[src/rtl/ddr_cmd_scheduler.sv]
// rtl/ddr_cmd_scheduler.sv - round-robin read-request scheduler feeding a datamover MM2S command port
//
// Purpose:
//   Arbitrates NUM_REQ read requesters onto one datamover command stream.
//   Each accepted request is split into commands of at most CHUNK bytes.
//   No more than MAX_OUT commands may be outstanding at once. A route FIFO
//   holds the requester id of every outstanding command, so the MM2S data
//   stream can be steered back to its owner.
//
// Ports:
//   clk         core clock; all logic on its rising edge
//   rst         asynchronous active-low reset
//   req_valid   per-requester request valid
//   req_ready   per-requester accept strobe, one-hot or zero
//   req_addr    packed 32-bit byte start addresses, requester i at [32i+31:32i]
//   req_size    packed 32-bit byte counts, same packing
//   cmd_tdata   72-bit datamover command word
//   cmd_tvalid  command valid
//   cmd_tready  command ready
//   mon_tvalid  tap of the MM2S data stream tvalid
//   mon_tready  tap of the MM2S data stream tready
//   mon_tlast   tap of the MM2S data stream tlast
//   route_id    owner of the data currently streaming
//   route_valid route_id meaningful (at least one command outstanding)
//   busy        issuing commands or commands still outstanding

module ddr_cmd_scheduler #(
  parameter int NUM_REQ = 2,
  parameter int CHUNK   = 4096,
  parameter int MAX_OUT = 4,
  localparam int IW     = (NUM_REQ > 1) ? $clog2(NUM_REQ) : 1
) (
  input  logic                 clk,
  input  logic                 rst,
  input  logic [NUM_REQ-1:0]   req_valid,
  output logic [NUM_REQ-1:0]   req_ready,
  input  logic [NUM_REQ*32-1:0] req_addr,
  input  logic [NUM_REQ*32-1:0] req_size,
  output logic [71:0]          cmd_tdata,
  output logic                 cmd_tvalid,
  input  logic                 cmd_tready,
  input  logic                 mon_tvalid,
  input  logic                 mon_tready,
  input  logic                 mon_tlast,
  output logic [IW-1:0]        route_id,
  output logic                 route_valid,
  output logic                 busy
);

  localparam int PW    = (MAX_OUT > 1) ? $clog2(MAX_OUT) : 1;
  localparam int CW    = $clog2(MAX_OUT) + 1;
  localparam int DEPTH = 1 << PW;
  localparam logic [CW-1:0] MAX_OUT_C = CW'(MAX_OUT);
  localparam logic [31:0]   CHUNK_C   = 32'(CHUNK);
  localparam logic [IW-1:0] LAST_IDX  = IW'(NUM_REQ - 1);

  typedef enum logic {
    ST_IDLE  = 1'b0,
    ST_ISSUE = 1'b1
  } state_t;

  state_t          r_state;
  state_t          w_state_nxt;

  logic [IW-1:0]   r_rr_ptr;
  logic [IW-1:0]   r_id;
  logic [31:0]     r_addr;
  logic [31:0]     r_rem;
  logic [CW-1:0]   r_count;
  logic [PW-1:0]   r_wr_ptr;
  logic [PW-1:0]   r_rd_ptr;
  logic [IW-1:0]   r_fifo [DEPTH];

  logic [IW-1:0]   w_win;
  logic            w_win_vld;
  logic [IW-1:0]   w_rr_nxt;
  logic            w_grant;
  logic [31:0]     w_gr_addr;
  logic [31:0]     w_gr_size;
  logic [31:0]     w_chunk;
  logic            w_last_chunk;
  logic            w_cmd_hs;
  logic            w_push;
  logic            w_pop;

  // Round-robin search: scan from r_rr_ptr upward with wrap. Walking the
  // offsets from highest to lowest and overwriting leaves the closest
  // valid requester as the winner.
  always_comb begin
    int            idx;
    logic [IW-1:0] sel;
    idx       = 0;
    sel       = '0;
    w_win     = '0;
    w_win_vld = 1'b0;
    for (int k = NUM_REQ - 1; k >= 0; k--) begin
      idx = int'(r_rr_ptr) + k;
      if (idx >= NUM_REQ) begin
        idx = idx - NUM_REQ;
      end
      sel = IW'(idx);
      if (req_valid[sel]) begin
        w_win     = sel;
        w_win_vld = 1'b1;
      end
    end
  end

  assign w_rr_nxt  = (w_win == LAST_IDX) ? '0 : w_win + IW'(1);
  assign w_gr_addr = req_addr[{w_win, 5'd0} +: 32];
  assign w_gr_size = req_size[{w_win, 5'd0} +: 32];

  // Grants only in IDLE. The rst term keeps req_ready low while reset is
  // held, even though req_ready is combinational from req_valid.
  assign w_grant = rst && (r_state == ST_IDLE) && w_win_vld;

  always_comb begin
    req_ready = '0;
    if (w_grant) begin
      req_ready[w_win] = 1'b1;
    end
  end

  assign w_chunk      = (r_rem < CHUNK_C) ? r_rem : CHUNK_C;
  assign w_last_chunk = (r_rem == w_chunk);

  // The command word is built only from registers. It therefore holds
  // steady under back-pressure, and it is forced to zero when not valid.
  assign cmd_tvalid = (r_state == ST_ISSUE) && (r_count < MAX_OUT_C);
  assign cmd_tdata  = cmd_tvalid ?
                      {8'h00, r_addr, 1'b0, 1'b1, 2'b00, 4'(r_id), 1'b1, w_chunk[22:0]} :
                      72'd0;

  assign w_cmd_hs = cmd_tvalid && cmd_tready;
  assign w_push   = w_cmd_hs;
  // A final beat with nothing outstanding is stray and must not underflow.
  assign w_pop    = mon_tvalid && mon_tready && mon_tlast && (r_count != '0);

  always_comb begin
    w_state_nxt = r_state;
    case (r_state)
      ST_IDLE: begin
        if (w_grant && (w_gr_size != 32'd0)) begin
          w_state_nxt = ST_ISSUE;
        end
      end
      ST_ISSUE: begin
        if (w_cmd_hs && w_last_chunk) begin
          w_state_nxt = ST_IDLE;
        end
      end
      default: w_state_nxt = ST_IDLE;
    endcase
  end

  always_ff @(posedge clk or negedge rst) begin
    if (!rst) begin
      r_state <= ST_IDLE;
    end else begin
      r_state <= w_state_nxt;
    end
  end

  always_ff @(posedge clk or negedge rst) begin
    if (!rst) begin
      r_rr_ptr <= '0;
      r_id     <= '0;
      r_addr   <= '0;
      r_rem    <= '0;
    end else if (w_grant) begin
      r_rr_ptr <= w_rr_nxt;
      r_id     <= w_win;
      r_addr   <= w_gr_addr;
      r_rem    <= w_gr_size;
    end else if (w_cmd_hs) begin
      r_addr   <= r_addr + w_chunk;
      r_rem    <= r_rem - w_chunk;
    end
  end

  // Route FIFO pointers and occupancy. cmd_tvalid is low when the FIFO is
  // full, so a push can never overflow it.
  always_ff @(posedge clk or negedge rst) begin
    if (!rst) begin
      r_wr_ptr <= '0;
      r_rd_ptr <= '0;
      r_count  <= '0;
    end else begin
      if (w_push) begin
        r_wr_ptr <= r_wr_ptr + PW'(1);
      end
      if (w_pop) begin
        r_rd_ptr <= r_rd_ptr + PW'(1);
      end
      case ({w_push, w_pop})
        2'b10:   r_count <= r_count + CW'(1);
        2'b01:   r_count <= r_count - CW'(1);
        default: r_count <= r_count;
      endcase
    end
  end

  // FIFO storage needs no reset: entries are only read while r_count != 0.
  always_ff @(posedge clk) begin
    if (w_push) begin
      r_fifo[r_wr_ptr] <= r_id;
    end
  end

  assign route_valid = (r_count != '0);
  assign route_id    = route_valid ? r_fifo[r_rd_ptr] : '0;
  assign busy        = (r_state != ST_IDLE) || route_valid;

endmodule

[config.mk]
export PLATFORM = ihp-sg13g2
export DESIGN_NAME = ddr_cmd_scheduler
export DESIGN_NICKNAME = d
export VERILOG_FILES = /design/src/rtl/ddr_cmd_scheduler.sv
export SDC_FILE = /design/constraint.sdc
export NUM_CORES = 1
export LEC_CHECK = 0
export BUFFER_PORTS_ARGS = -buffer_cell sg13g2_buf_2
export CORE_UTILIZATION = 58
export DETAILED_ROUTE_END_ITERATION = 7
export GPL_TIMING_DRIVEN = 0
export PLACE_DENSITY = 0.89
export SYNTH_ARGS = -nofsm -noshare
export SYNTH_HDL_FRONTEND = slang
export SYNTH_SLANG_ARGS = --single-unit
export TNS_END_PERCENT = 20
[constraint.sdc]
create_clock -name clk -period 3.15 [get_ports clk]
set_input_delay 0.315 -clock clk [delete_from_list [all_inputs] [get_ports clk]]
set_output_delay 0.315 -clock clk [all_outputs]
set_load 0.005 [all_outputs]
---- Yosys cells after proc, flatten, opt, wreduce, memory -nomap -nowiden ----
Memory sizes are Yosys's and may differ from the RTL's.
Cells that the tools add are included.
storage, ports and cells
  register bits ........................... 74
  memories ................................ 1
  bits in writable memories ............... 4
  logic and storage cells ................. 75
cells by class
  $add $sub $neg .......................... 10
  bitwise logic cells ..................... 1
  equal/unequal tests ..................... 3
  muxes and demuxes ....................... 27
  order comparisons ....................... 8
  shifts and indexed selects .............. 2
  reduce and logical (&&, ||, !) cells .... 15
memories
  memory  words  width  read ports  clocked after Yosys merged registers in  write ports  line  RTL
  r_fifo  4      1      1           0                                        1            72    logic [IW-1:0] r_fifo [DEPTH];
operator list
  operator                                                                              number
  32-bit two-way mux                                                                    5
  64-bit by 7-bit indexed part select with 32-bit output                                2
  64-bit two-way mux                                                                    1
  32-bit adder                                                                          1
  32-bit equality test                                                                  1
  32-bit by 13-bit less-than comparator with 1-bit output (second input constant)       1
  32-bit nonzero test                                                                   1
  32-bit subtractor                                                                     1
  1-bit two-way mux                                                                     17
  1-bit logical AND                                                                     10
  1-bit by 2-bit less-than comparator with 1-bit output (second input constant)         3
  3-bit case mux with 2 select lines                                                    1
  2-bit by 1-bit adder with 2-bit output (second input constant)                        2
  2-bit nonzero test                                                                    2
  3-bit by 1-bit adder with 3-bit output (second input constant)                        1
  3-bit less-than comparator (second input constant)                                    1
  3-bit nonzero test                                                                    1
  3-bit by 1-bit subtractor with 3-bit output (second input constant)                   1
  1-bit by 1-bit adder with 2-bit output (second input constant)                        1
  2-bit by 1-bit equality test with 1-bit output (second input constant)                1
  2-bit equality test (second input constant)                                           1
  1-bit by 2-bit greater-or-equal comparator with 1-bit output (second input constant)  1
  2-bit greater-or-equal comparator (second input constant)                             1
  2-bit two-way mux                                                                     1
  7 further kinds                                                                       8

---- Longest topological paths before layout ----
Gate-level depths: netlist (run 1).
  depth after elaboration ................. 12
  gate-level depth with buffers ........... 12
  mapped depth without buffers ............ 10

---- Worst setup path before layout (run 1) ----
OpenSTA, ideal clock, no wires.
  kind .................................... register -> register
  start ................................... reg r_rem[25]
  end ..................................... reg r_addr[31]
  period minus slack after synthesis ...... 1833 ps
  path slack .............................. 1317 ps
  library setup time ...................... 139 ps
  path buffers ............................ 2
  required time ........................... 3011 ps
  stages on the path, launching flop included .. 13
  arrival time ............................ 1694 ps
  cell sequence ........................... dfrbpq_1 nor4_2 and4_1 nand3_1 buf_4 nor4_2 o21ai_1 o21ai_1 nand4_1 buf_4 nor3_1 mux2_1 a221oi_1
on the way
  longest elaborated chain between the ends .. 5
RTL lines
  what                                                     line  RTL
  from (decl)                                              68    logic [31:0] r_rem;
  from (signal assigned)                                   174   r_rem <= w_gr_size;
  from (signal assigned)                                   177   r_rem <= r_rem - w_chunk;
  32-bit by 13-bit less-than comparator with 1-bit output  124   assign w_chunk = (r_rem < CHUNK_C) ? r_rem : CHUNK_C;
  32-bit two-way mux *                                     124
  32-bit adder *                                           176   r_addr <= r_addr + w_chunk;
  32-bit two-way mux *                                     175   end else if (w_cmd_hs) begin
  32-bit two-way mux *                                     170   end else if (w_grant) begin
  to (signal assigned)                                     173   r_addr <= w_gr_addr;
  to (signal assigned)                                     176
  to (decl)                                                67    logic [31:0] r_addr;
Mark *: on every way between the ends. The rest lies on a longest branch, timed or not. The select of a mux whose other input is x is not followed.
A chain may end at the register's enable or synchronous reset.

---- Worst setup path in the final report (run 1) ----
  start ................................... in rst
  end ..................................... reg r_addr[24]
on the way
  longest elaborated chain between the ends .. 3
RTL lines
  what                                                      line  RTL
  from (decl)                                               34    input logic rst,
  1-bit logical AND * (2 in series)                         115   assign w_grant = rst && (r_state == ST_IDLE) && w_win_vld;
  32-bit two-way mux or 2-bit nonzero test (tied branches)  -
Mark *: on every way between the ends. The rest lies on a longest branch, timed or not.

==> impl_metrics.json, run 1 <==
{
  "crit_required_ps": 3340,
  "wl_metal2_um": 15100,
  "rows": 35,
  "grt_setup_unrepaired": "false",
  "portBuffers": 189,
  "io_pins": 214,
  "syn2layout_area_growth_pct": 25.7,
  "grt_usage_pct": 14.0,
  "grt_pass1_vias": 6711,
  "die_width_um": 170,
  "drc": 0,
  "run_status": "complete, but fails checks",
  "final_cell_mix": "buf_2 (190), buf_1 (145), dfrbpq_1 (78)",
  "yosysUniqueCellTypes": 34,
  "wl_metal3_um": 13300,
  "htree_levels": 4,
  "core_um2": 17800,
  "synth_seq_cells": 78,
  "finalHoldViolations": 0,
  "worstMarginPinSlew_ps": 461,
  "min_path_type": "in -> reg",
  "postSynth.topFlopCell": "dfrbpq_1",
  "vias": 6740,
  "antenna_found_initial": 0,
  "avgSynthCellArea_um2": 13.8,
  "drive_above_1_share_pct": 20.4,
  "grt_max_degree": 17,
  "cts_resized": 0,
  "power.density_nw_per_um2": 326,
  "drt_iter0_markers": 556,
  "vias_per_cell": 6.34,
  "detail_route.wl_per_cell_um": 28.7,
  "fanout_violations": 1,
  "grt_overflow": 0,
  "antenna_left": 0,
  "diodes": 0,
  "grt_pass1_wl_um": 45900,
  "violations": "max-fanout violations",
  "yosys_warnings": 1,
  "cts_hold_buf": 0,
  "start_util_pct": 59.5,
  "min_period_ps": 2750,
  "firstDrtPassIters": 4,
  "clockBufferDepth": 2,
  "ys_seq_area_share_pct": 36.0,
  "crit_path_start_kind": "primary input",
  "die_height_um": 170,
  "skew_ps": 9.00,
  "post-route-period-util_pct": 87.3,
  "cts_root_buffer": "buf_4",
  "setup_tns_ps": 0,
  "drv_slew": 0,
  "cts_made_buffers": 17,
  "taps": 0,
  "setup_viol": 0,
  "final_nets": 1199,
  "finish.instance_area_um2": 13400,
  "max-slew-margin-rel_pct": 81.6,
  "power_mw": 4.35,
  "worst-setup-path-type": "in -> reg",
  "drv_cap": 0,
  "metal4_length_um": 2020,
  "syn_area_um2": 10600,
  "clock_sinks": 78,
  "crit_path_max_fanout": 8,
  "fmax_mhz": 364,
  "gp_congestion": 0.538,
  "worstPathArrival_ps": 2940,
  "layout_commonest_cell": "buf_2",
  "postCtsSetupBuffers": 0,
  "leakage_nw": 364,
  "wirelength_um": 30500,
  "ir_drop_uv": 10700,
  "cts_tree": "built",
  "syn_inst": 770,
  "clk_pin_slew_ps": 30,
  "routed.top_layer": "Metal5",
  "clk_latency_ps": 340,
  "cp-end-kind": "register",
  "dp_hpwl_um": 25200,
  "postPlaceCellArea_um2": 13000,
  "dieArea_um2": 29000
}
-- critical path, cell delays in order --
cell and delay (ps):
buf_2 50, buf_1 170, buf_1 210, buf_1 240
nor2b_1 180, nor2b_1 130, buf_1 210, nor2_1 110
buf_1 150, buf_1 230, buf_1 160, buf_1 200
buf_1 160, buf_1 180, a21o_1 140, a22oi_1 100
-- synth_stat cells, types with 8 or more instances --
master	n	area share (%)
a22oi_1	20	2.0
a21oi_1	60	5.1
and2_1	77	6.6
nand2_1	53	3.6
nor3_1	24	2.0
xnor2_1	22	3.0
nand4_1	8	0.82
nand2b_1	14	1.2
nor4_1	16	1.6
nor2b_1	12	1.0
a221oi_1	34	4.6
xor2_1	8	1.1
buf_1	86	5.9
a21o_1	20	2.4
nor2_1	35	2.4
mux2_1	24	4.1
o21ai_1	72	6.1
or2_1	16	1.4
nand3_1	31	2.6
inv_1	24	1.2
dfrbpq_1	78	36
-- registers in the layout, summed over array words and instances, names as in the netlist --
| register | count |
|---|---|
| r_addr | 32 |
| r_wr_ptr | 2 |
| r_count | 3 |
| r_fifo | 4 |
| r_rem | 32 |
| r_rd_ptr | 2 |
| r_id | 1 |
| r_rr_ptr | 1 |
| r_state | 1 |
-- where the power goes --
part / internal, mW / switching [mW]
combinational: 0.686 / 0.874
clock: 0.384 / 0.268
sequential: 1.89 / 0.243
-- cell families after synthesis --
| group | count (synthesis) | synth area share [%] |
|---|---|---|
| XOR/XNOR | 30 | 4.10 |
| AND/OR/NAND/NOR | 316 | 27.5 |
| flip-flops | 78 | 36.0 |
| AO/OA/AOI/OAI | 206 | 20.4 |
| multiplexers | 25 | 4.46 |
| other | 2 | 0.137 |
| buffers and inverters | 113 | 7.46 |
-- final timing paths --
kind / startpoint / endpoint / slack [ps] / cells after the start
worst max-delay path: rst / r_addr[24] / 400 / 16
worst min-delay path: req_size[10] / r_rem[10] / 210 / 3
worst max register to register: r_rem[25] / r_addr[31] / 600 / 14
worst min register to register: r_rd_ptr[1] / r_rd_ptr[1] / 290 / 1
max in group asynchronous: rst / r_addr[20] / 2190 / 4
min in group asynchronous: rst / r_addr[6] / 520 / 3
-- stage by stage --
step	util (%)	hold slack, ps	setup slack [ps]	cells
after global placement	70.2	282	311	985
after global routing	74.9	185	305	1063
final	74.9	207	399	1063
after floorplan	-	268	1320	796
after detailed placement	72.6	286	180	1044
after CTS	74.9	192	517	1063
-- metal layers --
layer | vias up | GRT usage (%)
Metal1 | 3323 | -
Metal2 | 3078 | 34.8
Metal3 | 335 | 22.2
Metal4 | 4 | 0.519
Metal5 | - | 0
-- cell type report --
| cell class | instances | area, um2 |
|---|---|---|
| Multi-Input combinational cell | 577 | 5990 |
| Fill cell | 837 | 4490 |
| Sequential cell | 78 | 3820 |
| Timing Repair Buffer | 248 | 2140 |
| Buffer | 89 | 662 |
| Clock buffer | 17 | 392 |
| Tie cell | 28 | 203 |
| Inverter | 24 | 131 |
| Clock inverter | 2 | 10.9 |
Power figures use the tool's default switching activity.
==> run 2: changes to the inputs <==
- ABC_AREA: unset -> 1
- CORE_UTILIZATION: 58 -> 57
- PLACE_DENSITY: 0.89 -> 0.88
==> run 2 against run 1 <==
Effect of this change:
- the flow still finishes with violations (max-fanout violations)
- global-route usage grew 0.35 points
- non-clock buffer count shrank 12
- synthesized area shrank 0.97%
- highest routed layer unchanged
==> impl_metrics.json, run 2 <==
{
  "grt_usage_pct": 14.4,
  "grt_setup_unrepaired": "false",
  "syn_area_um2": 10500,
  "holdWs_ps": 210,
  "synthTopCellsByArea": "dfrbpq_1 (36%), nor2_1 (7.7%), a21oi_1 (6.3%)",
  "skew_ps": 4.47,
  "syn_inst": 845,
  "rows": 35,
  "dieArea_um2": 29200,
  "worst-setup-path-type": "reg -> reg",
  "finish.instance_area_um2": 13300,
  "wirelength_um": 31300,
  "die_height_um": 171,
  "grt_overflow": 0,
  "final.setup.worst_slack_ps": 431,
  "postCtsSetupBuffers": 0,
  "diodes": 0,
  "grt_max_degree": 17,
  "core_um2": 17900,
  "yosys_warnings": 1,
  "cts_hold_buf": 0,
  "drc": 0,
  "drive_above_1_share_pct": 20.4,
  "cts_resized": 0,
  "power_mw": 4.22,
  "drv_slew": 0,
  "cts_made_buffers": 17,
  "power.density_nw_per_um2": 318,
  "dp_slack_ps": 423,
  "clk_latency_ps": 330,
  "drv_cap": 0,
  "postPlaceCellArea_um2": 12900,
  "die_width_um": 171,
  "avgSynthCellArea_um2": 12.4,
  "postSynth.topFlopCell": "dfrbpq_1",
  "yosysMostFrequentCell": "inv_1",
  "grt_pass1_wl_um": 47500,
  "grt_pass1_vias": 6879,
  "cp-startpoint": "r_rem[21]",
  "syn2layout_area_growth_pct": 26.0,
  "firstDrtPassIters": 4,
  "antenna_left": 0,
  "clk_pin_slew_ps": 30,
  "dp_hpwl_um": 25900,
  "reg_top3": "r_addr (32), r_rem (32), r_fifo (4)",
  "taps": 0,
  "finalHoldViolations": 0,
  "io_pins": 214,
  "clock_sinks": 78,
  "start_util_pct": 58.7,
  "cp-end-kind": "register",
  "final_nets": 1274,
  "antenna_found_initial": 0,
  "drt_iter0_markers": 578,
  "fin_util_pct": 74.0,
  "gp_congestion": 0.590,
  "htree_levels": 4,
  "detail_route.wl_per_cell_um": 27.5,
  "synth_top_area_share_pct": 36.3,
  "vias": 7037,
  "max-slew-margin-rel_pct": 88.3,
  "synth_common_cells": "inv_1 (113), nor2_1 (112), dfrbpq_1 (78)",
  "setup_tns_ps": 0,
  "layout_commonest_cell": "buf_2",
  "cts_tree": "built",
  "synth_area_leader_cell": "dfrbpq_1",
  "crit_path_start_kind": "register",
  "reg2reg_from": "r_rem[21]",
  "final_cell_mix": "buf_2 (189), buf_1 (132), inv_1 (115)",
  "crit_required_ps": 3360,
  "run_status": "complete, but fails checks",
  "dpl.cell_count": 1119,
  "clockBufferDepth": 2,
  "leakage_nw": 376,
  "vias_per_cell": 6.18,
  "final_cells": 1138,
  "cts_root_buffer": "buf_4",
  "violations": "max-fanout violations",
  "min_path_type": "in -> reg",
  "hp-start": "req_addr[0]",
  "fmax_mhz": 368,
  "worstPathArrival_ps": 2930,
  "ys_seq_area_share_pct": 36.3,
  "ir_drop_uv": 5830,
  "worstMarginPinSlew_ps": 294,
  "yosysUniqueCellTypes": 33,
  "synth_seq_cells": 78,
  "fanout_violations": 1,
  "setup_viol": 0,
  "portBuffers": 189,
  "crit_path_max_fanout": 8,
  "min_period_ps": 2720,
  "post-route-period-util_pct": 86.3
}
run 2: cell count changes in the layout (fill, tap and decap cells not counted), moves of 11 or more:
cell	before	now
a21oi_1	60	73
and2_1	77	2
inv_1	26	115
nor2_1	35	112
a22oi_1	20	38
nand2b_1	14	27
a21o_1	20	3
buf_1	145	132
nor2b_1	12	1
xnor2_1	22	11
or2_1	16	0
nand2_1	53	77
run 2: layout make-up:
class	instances	area (um2)
Fill cell	859	4650
Sequential cell	78	3820
Buffer	77	606
Clock inverter	2	10.9
Inverter	114	622
Multi-Input combinational cell	574	5460
Timing Repair Buffer	248	2140
Clock buffer	17	392
Tie cell	28	203
run 2: routing by layer:
layer / wire [um] / GRT usage [%] / vias to the layer above / share of wire [%]
Metal2: 14700 / 34.6 / 3158 / 47
Metal4: 2490 / 1.06 / 23 / 7.9
Metal1: - / - / 3454 / -
Metal5: 135 / 0 / - / 0.43
Metal3: 14000 / 23.1 / 402 / 45
run 2: worst paths after layout:
path / end / depth (start not counted) / slack (ps)
max in group asynchronous: r_rem[2] / 4 / 2150
hold / removal: r_addr[0] / 3 / 210
setup / recovery: r_addr[30] / 26 / 430
hold reg to reg: r_count[0] / 1 / 300
min in group asynchronous: r_rem[27] / 2 / 330
setup reg to reg: r_addr[30] / 26 / 430
run 2: logic make-up after synthesis:
family / after synthesis / synth area share (%)
XOR/XNOR: 12 / 1.66
buffers and inverters: 191 / 11.7
AND/OR/NAND/NOR: 333 / 26.5
multiplexers: 16 / 2.76
AO/OA/AOI/OAI: 213 / 21.0
flip-flops: 78 / 36.3
other: 2 / 0.138
run 2: critical path, stage by stage (launching register included):
cell and delay [ps]:
dfrbpq_1 220, nor2_2 100, nand2_2 100, nor2_2 100, nand3_1 100, buf_4 130, inv_2 50, buf_8 70
buf_1 170, a21oi_1 120, nor2_1 100, nand3_1 120, nand2_1 70, nand3_1 120, nand2_2 60, nand3_1 140
nand2_1 90, nand2_2 70, nand2_2 60, nand3_1 80, buf_4 110, nor2b_2 60, buf_8 90, nand3_1 100
nand2_1 70, nand2_2 50, a21oi_2 50
run 2: report_power, final:
part           switching, mW  total (mW)  internal, mW
clock network          0.270       0.655         0.384
logic                  0.943        1.56         0.615
registers              0.176        2.01          1.83
==> run 3: changes to the inputs <==
- CORE_UTILIZATION: 57 -> 40
- PLACE_DENSITY: 0.88 -> 0.67
- SKIP_CTS_REPAIR_TIMING: unset -> 1
- clock period: 3.15 -> 2.3 ns (I/O delays scaled with it)
==> run 3 against run 2 <==
Effect of this change:
- the run ends with max-fanout violations, negative setup slack unresolved
- power up 54%
- sequential power is 37% higher
- cell count rose by 2.8%
- clock-buffer cell count stayed put
- non-clock buffer count up 32
- design area rose by 6.3%
- largest power group unchanged
- highest routed layer unchanged
==> impl_metrics.json, run 3 (synthesis gave the netlist of run 2 again) <==
{
  "vias": 6857,
  "crit_family": "simple AND/OR/NAND/NOR gates",
  "cts_tree": "built",
  "rows": 42,
  "multi_input_area_um2": 5600,
  "clk_pin_slew_ps": 30,
  "worstPathArrival_ps": 2630,
  "reg_top3": "r_addr (32), r_rem (32), r_fifo (4)",
  "drt_iter0_markers": 432,
  "slowest_delay_ps": 190,
  "swShare_pct": 31.4,
  "dp_hpwl_um": 26800,
  "wirelength_um": 32600,
  "syn2layout_area_growth_pct": 33.9,
  "clock_sinks": 78,
  "skew_ps": 31.6,
  "combPwrFrac_pct": 34.3,
  "start_util_pct": 41.0,
  "nFillCells": 1553,
  "cp-end-kind": "register",
  "layout_commonest_cell": "buf_2",
  "setup_tns_ps": -1170,
  "ff_latch_area_um2": 3840,
  "crit_path_start_kind": "register",
  "clockBufferDepth": 2,
  "fmax_mhz": 409,
  "max-slew-margin-rel_pct": 87.8,
  "fanout_violations": 1,
  "worst-setup-path-type": "reg -> reg",
  "antenna_left": 0,
  "cp_slowest_cell": "dfrbpq_1",
  "core_um2": 25700,
  "ir_drop_uv": 7820,
  "min_period_ps": 2440,
  "holdWs_ps": 150,
  "drc": 0,
  "critPathBufInv": 4,
  "clk_latency_ps": 310,
  "final_nets": 1306,
  "detail_route.wl_per_cell_um": 27.9,
  "drv_cap": 0,
  "r2r_slack_ps": -140,
  "drv_slew": 0,
  "finalHoldViolations": 0,
  "grt_overflow": 0,
  "htree_levels": 4,
  "worstMarginPinSlew_ps": 306,
  "power_mw": 6.51,
  "seqPwrFrac_pct": 42.5,
  "run_status": "complete, but fails checks",
  "grt_setup_unrepaired": "true",
  "antenna_found_initial": 0,
  "final.setup.worst_slack_ps": -145,
  "violations": "max-fanout violations, negative setup slack",
  "leakage_nw": 804,
  "dieArea_um2": 38900,
  "intPower_mw": 4.46,
  "min_path_type": "in -> reg",
  "grt_max_degree": 17,
  "portBuffers": 189,
  "p_sw_mw": 2.04,
  "cts_root_buffer": "buf_8",
  "firstDrtPassIters": 4,
  "taps": 0,
  "diodes": 0,
  "post-route-period-util_pct": 106,
  "crit_required_ps": 2490,
  "grt_pass1_wl_um": 47100,
  "final_cells": 1170,
  "gp_congestion": 0.561,
  "vias_per_cell": 5.86,
  "clockPowerShare_pct": 23.2,
  "crit_chain": "nor2_2 -> nand2_2 -> nor2_2 -> nand3_1 -> buf_8 -> nor3_2 -> a21oi_2 -> nand2_2 -> nand3_1 -> nand2_2 -> nand3_1 -> nand2_2 -> nand3_1 -> nand2_1 -> nand2_2 -> nand2_2 -> nand3_1 -> buf_4 -> nor2b_2 -> buf_8 -> buf_1 -> nand2b_1 -> nand3_1 -> a21oi_1",
  "dp_slack_ps": -531,
  "cts_made_buffers": 17,
  "setup_viol": 14,
  "die_height_um": 197,
  "dpl.cell_count": 1119,
  "die_width_um": 197,
  "grt_pass1_vias": 6625,
  "crit_path_max_fanout": 6,
  "io_pins": 214,
  "power.density_nw_per_um2": 462,
  "drive_above_1_share_pct": 24.5,
  "final_cell_mix": "buf_2 (200), buf_1 (151), inv_1 (112)",
  "grt_usage_pct": 10.8
}
run 3: cell types whose count changed in the layout (fill, tap and decap cells not counted), sizes merged:
| cell | previous run | this run |
|---|---|---|
| buf | 342 | 374 |
run 3: power groups by stage:
stage	Clock [mW]	Combinational (mW)	Sequential, mW
after floorplan	0	1.33	2.69
after global placement	0	2.00	2.75
after detailed placement	0	2.11	2.75
after CTS	1.52	2.12	2.74
after global routing	1.59	2.49	2.80
final	1.51	2.23	2.76
run 3: cell type report:
| type | count | share of cell area (%) |
|---|---|---|
| clock buffers | 17 | 5.32 |
| multi-input cells | 574 | 39.7 |
| inverters | 114 | 4.51 |
| repair buffers | 280 | 17.3 |
| plain buffers | 77 | 4.37 |
| flip-flops and latches | 78 | 27.2 |
| tie cells | 28 | 1.44 |
| clock inverters | 2 | 0.0773 |
run 3: worst paths after layout:
| path | from | end | cells past startpoint |
|---|---|---|---|
| setup / recovery | r_rem[20] | r_addr[27] | 24 |
| hold / removal | req_addr[0] | r_addr[0] | 3 |
| setup reg to reg | r_rem[20] | r_addr[27] | 24 |
| hold reg to reg | r_id | r_fifo[2] | 2 |
| max in group asynchronous | rst | r_rem[14] | 3 |
| min in group asynchronous | rst | r_rd_ptr[1] | 2 |
run 3: metrics by stage:
| stage | utilization [%] | area, um2 |
|---|---|---|
| floorplan | - | 10700 |
| global placement | 48.4 | 12400 |
| detailed placement | 50.0 | 12900 |
| CTS | 53.0 | 13600 |
| global route | 54.9 | 14100 |
| finish | 54.9 | 14100 |
run 3: worst reg2reg max path, stage delays in order, from the launching register on:
cell and delay (ps):
dfrbpq_1 190, nor2_2 80, nand2_2 70, nor2_2 90, nand3_1 130, buf_8 120
nor3_2 140, a21oi_2 100, nand2_2 50, nand3_1 120, nand2_2 60, nand3_1 120
nand2_2 60, nand3_1 140, nand2_1 80, nand2_2 80, nand2_2 60, nand3_1 80
buf_4 110, nor2b_2 60, buf_8 80, buf_1 100, nand2b_1 80, nand3_1 70
a21oi_1 80
run 3: metal layers:
layer | routed length (um) | vias to the layer above | GRT usage [%]
Metal3 | 15300 | 204 | 18.4
Metal4 | 1450 | 2 | 0.353
Metal5 | 1 | - | 0
Metal1 | - | 3521 | -
Metal2 | 15900 | 3130 | 25.3
